==> src/rtl/serial_paralelo.sv <==
// Dibit-to-byte deserializer: hunts for the COMMA byte at any dibit offset, confirms
// alignment over BC_COUNT consecutive aligned commas, then emits {valid, data} per byte.
module serial_paralelo #(
    parameter logic [7:0] COMMA    = 8'hBC,
    parameter int         BC_COUNT = 4
) (
    input  logic       clk16f,
    input  logic       reset_L,
    input  logic [1:0] serial,
    output logic [8:0] paralelo_out,
    output logic       active
);

    localparam int CW = $clog2(BC_COUNT + 1);

    typedef enum logic [1:0] {
        BUSCANDO,
        ALINEANDO,
        SINCRONIZADO
    } state_t;

    state_t        state, state_next;
    // Only the six most recent bits are ever needed to form the candidate byte.
    logic [5:0]    shreg;
    logic [7:0]    cand;
    logic [1:0]    fase, fase_next;
    logic [CW-1:0] bc_cnt, bc_cnt_next, bc_inc;
    logic [8:0]    paralelo_next;
    logic          active_next;
    logic          boundary;
    logic          is_comma;

    assign cand     = {shreg, serial};
    assign is_comma = (cand == COMMA);
    assign boundary = (fase == 2'd3);
    assign bc_inc   = bc_cnt + CW'(1);

    always_ff @(posedge clk16f or negedge reset_L) begin
        if (!reset_L) begin
            state        <= BUSCANDO;
            shreg        <= '0;
            fase         <= '0;
            bc_cnt       <= '0;
            paralelo_out <= '0;
            active       <= 1'b0;
        end else begin
            state        <= state_next;
            shreg        <= cand[5:0];
            fase         <= fase_next;
            bc_cnt       <= bc_cnt_next;
            paralelo_out <= paralelo_next;
            active       <= active_next;
        end
    end

    always_comb begin
        state_next    = state;
        fase_next     = fase + 2'd1;
        bc_cnt_next   = bc_cnt;
        paralelo_next = paralelo_out;
        active_next   = active;
        case (state)
            BUSCANDO: begin
                // Any dibit offset may start a byte; the comma fixes the phase.
                if (is_comma) begin
                    fase_next   = 2'd0;
                    bc_cnt_next = CW'(1);
                    state_next  = ALINEANDO;
                end
            end
            ALINEANDO: begin
                if (boundary) begin
                    if (is_comma) begin
                        bc_cnt_next = bc_inc;
                        if (bc_inc == CW'(BC_COUNT)) begin
                            state_next  = SINCRONIZADO;
                            active_next = 1'b1;
                        end
                    end else begin
                        bc_cnt_next = '0;
                        state_next  = BUSCANDO;
                    end
                end
            end
            SINCRONIZADO: begin
                // Commas are idle fill and are reported as an invalid word.
                if (boundary) begin
                    paralelo_next = is_comma ? 9'h000 : {1'b1, cand};
                end
            end
            default: begin
                state_next = BUSCANDO;
            end
        endcase
    end

endmodule

==> config.mk <==
export PLATFORM = asap7
export DESIGN_NAME = serial_paralelo
export DESIGN_NICKNAME = d
export VERILOG_FILES = /design/src/rtl/serial_paralelo.sv
export SDC_FILE = /design/constraint.sdc
export NUM_CORES = 1
export LEC_CHECK = 0
export ABC_AREA = 1
export ABC_CLOCK_PERIOD_IN_PS = 255
export BUFFER_PORTS_ARGS = -buffer_cell BUFx2_ASAP7_75t_R
export CAP_MARGIN = 20
export CELL_PAD_IN_SITES_DETAIL_PLACEMENT = 1
export CELL_PAD_IN_SITES_GLOBAL_PLACEMENT = 1
export CORE_MARGIN = 1.2
export CORE_UTILIZATION = 47
export CORNER = TC
export DETAILED_ROUTE_END_ITERATION = 7
export PLACE_DENSITY = 0.8
export SLEW_MARGIN = 40
export SYNTH_ARGS = -nofsm -noshare
export SYNTH_HDL_FRONTEND = slang
export SYNTH_SLANG_ARGS = --single-unit
==> constraint.sdc <==
# times in ps, capacitances in fF
create_clock -name clk16f -period 255 [get_ports clk16f]
set_input_delay 51 -clock clk16f [delete_from_list [all_inputs] [get_ports clk16f]]
set_output_delay 51 -clock clk16f [all_outputs]
set_load 5 [all_outputs]
==> asap7_excerpts/config.mk <==
# Excerpt of asap7/config.mk
# The design's config.mk overrides what is set with ?=.
export DONT_USE_CELLS          = *x1p*_ASAP7* *xp*_ASAP7*
export DONT_USE_CELLS          += SDF* ICG*
export IO_PLACER_H             ?= M4
export IO_PLACER_V             ?= M5
export PLACE_DENSITY ?= 0.60
export MIN_ROUTING_LAYER       ?= M2
export MIN_CLK_ROUTING_LAYER   ?= M4
export MAX_ROUTING_LAYER       ?= M7
==> asap7_excerpts/tech.lef <==
# Excerpt of asap7/lef/asap7_tech_1x_201209.lef
LAYER M2
  TYPE ROUTING ;
  DIRECTION HORIZONTAL ;
  WIDTH 0.018 ;
  PITCH 0.045 0.036 ;
END M2
LAYER M3
  TYPE ROUTING ;
  DIRECTION VERTICAL ;
  PITCH 0.036 ;
  WIDTH 0.018 ;
END M3
LAYER M4
  TYPE ROUTING ;
  DIRECTION HORIZONTAL ;
  PITCH 0.048 ;
  WIDTH 0.024 ;
END M4
LAYER M5
  TYPE ROUTING ;
  DIRECTION VERTICAL ;
  PITCH 0.048 ;
  WIDTH 0.024 ;
END M5
LAYER M6
  TYPE ROUTING ;
  DIRECTION HORIZONTAL ;
  PITCH 0.064 ;
  WIDTH 0.032 ;
END M6
LAYER M7
  TYPE ROUTING ;
  DIRECTION VERTICAL ;
  PITCH 0.064 ;
  WIDTH 0.032 ;
  TYPE ROUTING ;
  DIRECTION VERTICAL ;
END M7
# Excerpt of asap7/lef/asap7sc7p5t_28_R_1x_220121a.lef
SITE asap7sc7p5t
  CLASS CORE ;
  SIZE 0.054 BY 0.270 ;
END asap7sc7p5t
==> asap7_excerpts/setRC.tcl <==
# Excerpt of asap7/setRC.tcl
# kohm/um and fF/um, for estimates until the routed wires are extracted.
set_layer_rc -layer M2 -resistance 4.62311E-02 -capacitance 1.84542E-01
set_layer_rc -layer M3 -resistance 3.63251E-02 -capacitance 1.53955E-01
set_layer_rc -layer M4 -resistance 2.03083E-02 -capacitance 1.89434E-01
set_layer_rc -layer M5 -resistance 1.93005E-02 -capacitance 1.71593E-01
set_layer_rc -layer M6 -resistance 1.18619E-02 -capacitance 1.76146E-01
set_layer_rc -layer M7 -resistance 1.25311E-02 -capacitance 1.47030E-01
set_wire_rc -signal -resistance 3.23151E-02 -capacitance 1.73323E-01
set_wire_rc -clock -resistance 5.13971E-02 -capacitance 1.44549E-01
==> asap7_excerpts/cells.lib <==
/* Excerpt of the cell library that the flow read, with its values unchanged. It holds, for a
   selection of cell families, the type with the most instances after synthesis. Some cells of the
   worst setup path after layout are included. Some of that path's arcs have their delay table, in
   full. The other tables are samples, cut to their first index points. Units and nominal
   conditions, the same in each file, are given once. Everything else is left out. */
/* asap7/lib/NLDM/asap7sc7p5t_AO_RVT_TT_nldm_211120.lib.gz */
library (asap7sc7p5t_AO_RVT_TT_nldm_211120) {
  delay_model : table_lookup;
  capacitive_load_unit (1,ff);
  leakage_power_unit : "1pW";
  time_unit : "1ps";
  voltage_unit : "1V";
  nom_temperature : 25;
  nom_voltage : 0.7;
  operating_conditions (PVT_0P7V_25C) {
    process : 1;
    temperature : 25;
    voltage : 0.7;
  }
  cell (AO22x2_ASAP7_75t_R) {
    area : 0.1458;
    leakage_power () {
      value : 189.949;
    }
    pin (Y) {
      direction : output;
      function : "(A1 * A2) + (B1 * B2)";
    }
    pin (A1) {
      direction : input;
      capacitance : 0.510194;
    }
    pin (A2) {
      direction : input;
      capacitance : 0.558678;
    }
    pin (B1) {
      direction : input;
      capacitance : 0.546109;
    }
    pin (B2) {
      direction : input;
      capacitance : 0.584891;
    }
  }
}
/* asap7/lib/NLDM/asap7sc7p5t_INVBUF_RVT_TT_nldm_220122.lib.gz */
library (asap7sc7p5t_INVBUF_RVT_TT_nldm_211120) {
  lu_table_template (delay_template_7x7_x1) {
    variable_1 : input_net_transition;
    variable_2 : total_output_net_capacitance;
  }
  cell (INVx1_ASAP7_75t_R) {
    area : 0.04374;
    leakage_power () {
      value : 51.1588;
    }
    pin (Y) {
      direction : output;
      function : "!A";
    }
    pin (A) {
      direction : input;
      capacitance : 0.619928;
    }
  }
  cell (INVx2_ASAP7_75t_R) {
    area : 0.05832;
    pin (Y) {
      direction : output;
      function : "!A";
      timing () {
        related_pin : "A";
        timing_sense : negative_unate;
        timing_type : combinational;
        cell_rise (delay_template_7x7_x1) {
          index_1 ("5, 10, 20, 40, 80, 160, 320");
          index_2 ("1.44, 2.88, 5.76, 11.52, 23.04, 46.08, 92.16");
          values ( \
            "6.49347, 9.41474, 15.2047, 26.5584, 49.3146, 94.8683, 185.85", \
            "8.27935, 11.1874, 16.9408, 28.3718, 51.0889, 96.5722, 187.521", \
            "11.0707, 14.8192, 20.7805, 32.1129, 54.7735, 100.292, 191.147", \
            "14.8689, 20.0835, 27.8112, 39.6002, 62.1793, 107.58, 198.812", \
            "20.0249, 27.2426, 38.1003, 53.869, 77.4781, 122.866, 213.88", \
            "27.0267, 36.9854, 52.263, 74.0819, 105.708, 153.744, 243.782", \
            "36.7686, 50.5268, 71.2707, 101.886, 145.512, 209.626, 305.512" \
          );
        }
      }
    }
    pin (A) {
      direction : input;
      capacitance : 1.19281;
    }
  }
}
/* asap7/lib/NLDM/asap7sc7p5t_SEQ_RVT_TT_nldm_220123.lib */
library (asap7sc7p5t_SEQ_RVT_TT_nldm_220123) {
  lu_table_template (delay_template_7x7) {
    variable_1 : input_net_transition;
    variable_2 : total_output_net_capacitance;
  }
  power_lut_template (passive_power_template_7x1) {
    variable_1 : input_transition_time;
  }
  cell (DFFASRHQNx1_ASAP7_75t_R) {
    area : 0.37908;
    leakage_power () {
      value : 288.555;
    }
    pin (QN) {
      direction : output;
      function : "IQN";
      timing () {
        related_pin : "CLK";
        timing_sense : non_unate;
        timing_type : rising_edge;
        cell_fall (delay_template_7x7) {
          index_1 ("5, 10, 20, 40, 80, 160, 320");
          index_2 ("0.72, 1.44, 2.88, 5.76, 11.52, 23.04, 46.08");
          values ( \
            "52.3163, 58.133, 67.2161, 80.6453, 102.26, 141.037, 216.121", \
            "54.0278, 59.8579, 68.9454, 82.3745, 103.994, 142.767, 217.848", \
            "57.3852, 63.2169, 72.3062, 85.7377, 107.359, 146.133, 221.215", \
            "63.0432, 68.8819, 77.9739, 91.4094, 113.046, 151.79, 226.828", \
            "71.2421, 77.1001, 86.1947, 99.6339, 121.274, 160.028, 235.072", \
            "82.509, 88.3227, 97.4044, 110.844, 132.466, 171.227, 246.26", \
            "97.6352, 103.419, 112.47, 125.896, 147.549, 186.348, 261.403" \
          );
        }
      }
    }
    pin (CLK) {
      direction : input;
      capacitance : 0.462899;
      internal_power () {
        when : "(!D * !RESETN * !SETN * !QN)";
        rise_power (passive_power_template_7x1) {
          index_1 ("5, 10, 20");
          values ( \
            "0.267014, 0.264108, 0.259228" \
          );
        }
      }
    }
    pin (D) {
      direction : input;
      capacitance : 0.561679;
    }
    pin (RESETN) {
      direction : input;
      capacitance : 0.73979;
    }
    pin (SETN) {
      direction : input;
      capacitance : 1.07945;
    }
    ff (IQN,IQNN) {
      clear : "!SETN";
      clocked_on : "CLK";
      next_state : "!D";
      preset : "!RESETN";
    }
  }
}
/* asap7/lib/NLDM/asap7sc7p5t_SIMPLE_RVT_TT_nldm_211120.lib.gz */
library (asap7sc7p5t_SIMPLE_RVT_TT_nldm_211120) {
  lu_table_template (delay_template_7x7_x1) {
    variable_1 : input_net_transition;
    variable_2 : total_output_net_capacitance;
  }
  cell (NAND2x1_ASAP7_75t_R) {
    area : 0.08748;
    leakage_power () {
      value : 91.2355;
    }
    pin (Y) {
      direction : output;
      function : "(!A) + (!B)";
    }
    pin (A) {
      direction : input;
      capacitance : 0.990183;
    }
    pin (B) {
      direction : input;
      capacitance : 0.990331;
    }
  }
  cell (NAND2x2_ASAP7_75t_R) {
    area : 0.1458;
    pin (Y) {
      direction : output;
      function : "(!A) + (!B)";
      timing () {
        related_pin : "A";
        timing_sense : negative_unate;
        timing_type : combinational;
        cell_rise (delay_template_7x7_x1) {
          index_1 ("5, 10, 20, 40, 80, 160, 320");
          index_2 ("1.44, 2.88, 5.76, 11.52, 23.04, 46.08, 92.16");
          values ( \
            "10.308, 13.3441, 19.0595, 30.568, 53.4593, 99.1586, 190.513", \
            "12.0015, 14.9962, 20.89, 32.3737, 55.2773, 100.898, 192.259", \
            "15.6461, 18.69, 24.5359, 36.0475, 58.9927, 104.532, 195.885", \
            "21.1904, 25.2834, 32.0861, 43.7188, 66.3631, 112.205, 203.298", \
            "28.903, 34.6813, 43.8463, 58.3173, 81.7271, 126.992, 217.873", \
            "40.2223, 47.9293, 60.3941, 80.5302, 110.895, 157.637, 248.58", \
            "56.9282, 67.1518, 84.3181, 111.403, 153.341, 214.891, 310.729" \
          );
        }
      }
    }
    pin (A) {
      direction : input;
      capacitance : 1.92205;
    }
    pin (B) {
      direction : input;
      capacitance : 2.03952;
    }
  }
  cell (NOR2x2_ASAP7_75t_R) {
    area : 0.1458;
    leakage_power () {
      value : 164.126;
    }
    pin (Y) {
      direction : output;
      function : "(!A * !B)";
    }
    pin (A) {
      direction : input;
      capacitance : 1.93079;
    }
    pin (B) {
      direction : input;
      capacitance : 2.05083;
    }
  }
}
**Yosys cells after proc, flatten, opt, wreduce, memory -nomap -nowiden**

Cells that the tools add are included.

- Add/sub/neg operators: 2
- Reduce and logical (&&, ||, !) cells: 6
- Multiplexer cells: 12
- Bitwise logic cells: 1
- Equality and inequality tests: 8

Operators by type and width:

| kind | count |
|---|---|
| $mux W2 | 6 |
| $mux W3 | 3 |
| $mux W9 | 1 |
| $eq A8 B8 Y1 const B | 1 |
| $reduce_and A4 Y1 | 2 |
| $pmux W2 S3 | 1 |
| $pmux W3 S2 | 1 |
| $eq A2 B2 Y1 const B | 2 |
| $ne A2 B2 Y1 const B | 2 |
| $add A3 B1 Y3 const B | 1 |
| $eq A3 B3 Y1 const B | 1 |
| $ne A3 B3 Y1 const B | 1 |
| $reduce_and A3 Y1 | 1 |
| $add A2 B1 Y2 const B | 1 |
| $eq A2 B1 Y1 const B | 1 |
| $logic_not A2 Y1 | 1 |
| $reduce_and A2 Y1 | 1 |
| $reduce_bool A2 Y1 | 1 |
| $not A1 Y1 | 1 |

- Input bits: 4
- Output and inout bits: 10
- Flip-flop bits (word level): 23

**Depth between registers and ports, before layout**

- Depth after elaboration: 6
- Depth in mapped cells: 8
- Gate-level depth less buffers: 8

**Worst setup path after synthesis**

No wires, ideal clock.

- Path kind: register -> register
- From: reg state[1]
- To: reg bc_cnt[2]
- Setup time: 20.0 ps
- Stages on the path, launching flop included: 8
- Setup slack: 37.6 ps
- Arrival time: 197.4 ps
- Clock period less this slack: 217.4 ps
- Data required time: 235.0 ps
- Path buffers: 0
- Path through: DFFASRHQNx1 -> INVx4 -> NOR2x1 -> NAND2x1 -> NAND3x2 -> INVx2 -> NAND2x2 -> NAND2x2

- Longest elaborated chain between the ends: 3

RTL lines:

| element | RTL line | text |
|---|---|---|
| start, declared | 22 | `state_t state, state_next;` |
| start signal, assigned | 47 | `state <= state_next;` |
| $eq A2 B1 Y1 / $logic_not A2 Y1 (equally long branches) | 62 | `case (state)` |
| $ne A2 B2 Y1 (no line) / $reduce_bool A2 Y1 (equally long branches) | - |  |
| $reduce_and A3 Y1 (no line) | - |  |
| end signal, assigned | 50 | `bc_cnt <= bc_cnt_next;` |
| end, declared | 27 | `logic [CW-1:0] bc_cnt, bc_cnt_next, bc_inc;` |

Parallel ways exist; a longest one is shown, timed or not.
A chain may end at the register's enable or synchronous reset.

**Final worst setup path**

Same ends and word-level chain as after synthesis.

**Use of the excerpt's cells after synthesis**

Cells by type:

| cell | count | area of all instances (µm²) |
|---|---|---|
| DFFASRHQNx1 | 23 | 8.719 |
| INVx1 | 20 | 0.875 |
| NOR2x2 | 8 | 1.166 |
| NAND2x1 | 8 | 0.700 |
| NAND2x2 | 6 | 0.875 |
| AO22x2 | 5 | 0.729 |
| INVx2 | 1 | 0.058 |
| other types (14) | 34 | 3.470 |
| all cells | 105 | 16.592 |

**Slew, load and delay along the final worst setup path**

With extracted wires. A load is pins plus wire; the timer also models wire resistance, so a delay can differ from the table's value at that load.

- Path kind: register -> register
- Clock arrival at the launching flip-flop: 48.5 ps

Arc by arc:

| cell | timing arc | transitions | input wire delay (ps) | input slew (ps) | load capacitance (fF) | arc delay (ps) | arrival at the output (ps) |
|---|---|---|---|---|---|---|---|
| DFFASRHQNx1 | CLK -> QN | rise -> fall | 0.0 | 39.7 | 5.57 | 90.3 | 138.7 |
| INVx4 | A -> Y | fall -> rise | 0.3 | 56.9 | 3.35 | 18.1 | 157.1 |
| NOR2x1 | B -> Y | rise -> fall | 0.2 | 20.9 | 2.49 | 18.7 | 175.9 |
| NAND2x1 | A -> Y | fall -> rise | 0.3 | 32.8 | 3.65 | 32.4 | 208.6 |
| NAND3x2 | C -> Y | rise -> fall | 0.3 | 42.3 | 5.61 | 21.4 | 230.4 |
| INVx2 | A -> Y | fall -> rise | 0.6 | 31.1 | 2.09 | 15.2 | 246.1 |
| NAND2x2 | B -> Y | rise -> fall | 0.2 | 17.5 | 1.98 | 10.8 | 257.1 |
| NAND2x2 | A -> Y | fall -> rise | 0.2 | 12.3 | 0.65 | 11.2 | 268.4 |

- Arrival time: 268.5 ps
- Data required time: 292.0 ps
- Setup slack: 23.5 ps

==> results by group <==
Clock tree
  • H-tree depth: 1
  • Clock buffer count from CTS: 3
  • Longest Clk Path Bufs: 2
  • Count of cells resized by post-cts repair: 0
  • Clock Sink Count: 23
  • CTS Root Cell: BUFx2
  • Clock transition at path regs: between 30 and 40 ps
  • TritonCTS clock tree: built
  • Clk Latency, worst-skew pair: 49 ps

Timing
  • Relative slew slack: between 60% and 70%
  • Worst Tran Pin Value: slightly above 100 ps
  • RSZ-0062 raised after global routing: no
  • Tcrit/Tclk final: about 90%
  • Fin. max-slew vios: 0
  • Final min period: 231 ps
  • Setup violators final: 0
  • Final hold vios: 0
  • Max Clock Freq: ~4.3 GHz
  • Final setup TNS: 0 ps
  • Setup Skew: 4.14 ps

Placed design
  • Cells after DPL: 182
  • HPWL after DPL: 235 um
  • I/O Buffers: 13
  • RePlAce Congestion: roughly 0.45

Logic synthesis
  • Cells after synthesis: roughly 110
  • Simple-gate share of the synthesized area: a little over a quarter
  • Post-synthesis adder-cell area fraction: 0%
  • Proportion of synthesized chip area in sequential cells: between 50% and 60%
  • Post-Syn Area: ~17 um^2
  • Compound-Gate Fraction of Synth Area: 11.9%
  • Netlist cell types: 21
  • Syn Area/Cell: between 0.15 and 0.2 um^2
  • Largest family of logic cells by synthesized area: simple AND/OR/NAND/NOR gates
  • Xor-xnor portion of the synthesized cell area: 0%
  • #FFs+latches synth: 23
  • Yosys warning count: 1

Drt
  • # DRC: 0
  • Via Count: slightly below 1k
  • Antenna viol nets, final: 0
  • Avg WL per Cell: between 1 and 1.5 um
  • Pre-antenna DRT Iters: 2
  • Vias per cell: between 5 and 6
  • Routed WL: roughly 280 um
  • Initial DRC count: 13

Setup path
  • Most frequent cell on the critical path: NAND2x2
  • Critical Path Slowest Stage Cell: DFFASRHQNx1
  • CP cell instances: INVx4 > NOR2x1 > NAND2x1 > NAND3x2 > INVx2 > NAND2x2 > NAND2x2
  • CP Max Fanout: 5
  • Crit Path Class: flip-flop to flip-flop
  • CP Capture Type: flip-flop
  • Critical Path RT: ~290 ps
  • Critical Path Start Type: flip-flop
  • Critical Path AT: 268 ps
  • Crit-path max cell delay: between 90 and 100 ps

Global routing
  • Largest net degree at the start of global routing: 24
  • M4 usage: approximately 1.9%
  • Gr usage total: 5.52%
  • Vias in the first global route: between 900 and 1k
  • Grt M2 use: a little over a tenth
  • First-pass GRT wire length: 470 um
  • Gr ovfl total: 0
  • GR peak layer: M3
  • GRT M3 Usage: 12.2%

Pwr
  • Cell Pwr Density: a little over 9000 nW/um^2
  • Combinational power share: between 10% and 20%
  • Share of total power in the clock network: around a third
  • P_leak: ~14 nW
  • Sequential Power Share: around 48%
  • Sw Pwr: 0.0000668 W
  • VDD IR max: around 0.0048 V
  • Net Sw Frac: roughly 36%
  • P_int: around 0.00012 W

Run status
  • Status: finished, final reports clean

Die
  • Starting Density: a little under 50%
  • Die Wd: roughly 8.3 um
  • IO Pins: 14
  • CORE AREA: about 33 um^2
  • FP Rows: 21
  • Die Y-Extent: roughly 8.3 um
  • Die area: a little under 70 um^2

Layout
  • # diodes: 0
  • Share of cells above drive strength 1: a little over a third
  • Layout Cells excl Fill: around 190
  • Area grow syn2layout: 22.3%
  • Filler Cells Inserted: between 200 and 300
  • Nets: ~150

Min path
  • Hold Crit Class: input pin to async pin

Flow run
  • Max-Cap Viols: 0
timing repair:
| item | in CTS | in global routing |
|---|---|---|
| endpoints found under the hold margin | 0 | 2 |
| setup buffers | 0 | 0 |
| hold buffers | 0 | 2 |
registers in the layout, indices dropped and copies added (netlist names):
name and cells:
active 1, shreg 6, bc_cnt 3, fase 2, paralelo_out 9, state 2
placed cells by master, fill, tap and decap left out, drive strengths merged:
cell type,n
NAND3,1
AND3,2
NOR2,16
NAND2,14
OAI21,4
AO21,7
NOR3,2
TIEHI,23
AND2,3
INV,26
AO22,5
BUF,19
AOI21,1
DFFASRHQN,23
worst max-delay path: cells and delay by family, from the launching register on:
kind          cells  cell delay [ps]
flops             1               90
buf+inv           2               33
simple gates      5               94
metal layers:
layer | vias up | wire [um] | part of all wire [%]
M7 | - | 0 | 0
M6 | 0 | 0 | 0
M2 | 564 | 101 | 36
M1 | 372 | - | -
M3 | 35 | 155 | 55
M5 | 0 | 7 | 2.5
M4 | 10 | 17 | 6.0
cells by family (layout without fill, tap and decap cells):
group                  Yosys count  in the layout
and+or+nand+nor                 38             38
other                            1             23
DFF                             23             23
buffers and inverters           26             45
AOI/OAI and AO/OA               17             17
final cells by class:
class	count	area, um^2	share of cell area, %
clock buffers	4	0.423	2.08
well taps	42	1.22	6.03
multi-input cells	55	6.47	31.9
tie cells	23	1.01	4.96
repair buffers	15	1.09	5.39
inverters	26	1.36	6.68
flip-flops and latches	23	8.72	43.0
final timing paths:
path                                      start  cells after the start  slack (ps)                          end
max in group asynchronous               reset_L                      1         219        bc_cnt[2]$_DFFE_PN0P_
min reg2reg                  shreg[1]$_DFF_PN0_                      1          58           shreg[3]$_DFF_PN0_
max                        state[1]$_DFFE_PN0P_                      7          24        bc_cnt[2]$_DFFE_PN0P_
min in group clk16f                   serial[1]                      2          18           shreg[1]$_DFF_PN0_
min                                     reset_L                      1           7  paralelo_out[8]$_DFFE_PN0P_
max reg2reg                state[1]$_DFFE_PN0P_                      7          24        bc_cnt[2]$_DFFE_PN0P_
power groups by stage:
stage	clock, W	sequential, W	combinational, W
floorplan	0	0.0000919	0.0000300
global placement	0	0.0000924	0.0000349
detailed placement	0	0.0000928	0.0000355
CTS	0.0000614	0.0000900	0.0000356
global route	0.0000648	0.0000906	0.0000383
finish	0.0000613	0.0000898	0.0000360
per-stage QoR:
stage	setup slack, ps	total power [W]	util (%)	cell area, um^2	hold slack (ps)
6_report	23.5	0.000187	60.8	20.3	6.55
3_3_place_gp	33.9	0.000127	59.1	19.7	59.8
2_1_floorplan	37.6	0.000122	-	17.6	29.8
5_1_grt	16.6	0.000194	60.8	20.3	8.53
3_5_place_dp	28.2	0.000128	59.1	19.7	62.0
4_1_cts	24.6	0.000187	60.4	20.1	0.886
synthesized netlist by cell type (all sizes together):
library cell | n | area share [%]
INV | 26 | 8.2
DFFASRHQN | 23 | 53
NOR2 | 16 | 11
NAND2 | 14 | 9.5
AO21 | 7 | 4.0
AO22 | 5 | 4.4
OAI21 | 4 | 2.8
AND2 | 3 | 1.6
AND3 | 2 | 1.1
NOR3 | 2 | 1.9
AOI21 | 1 | 0.70
NAND3 | 1 | 1.8
TIEHI | 1 | 0.26
No activity file was read; power rests on OpenSTA's default activity.
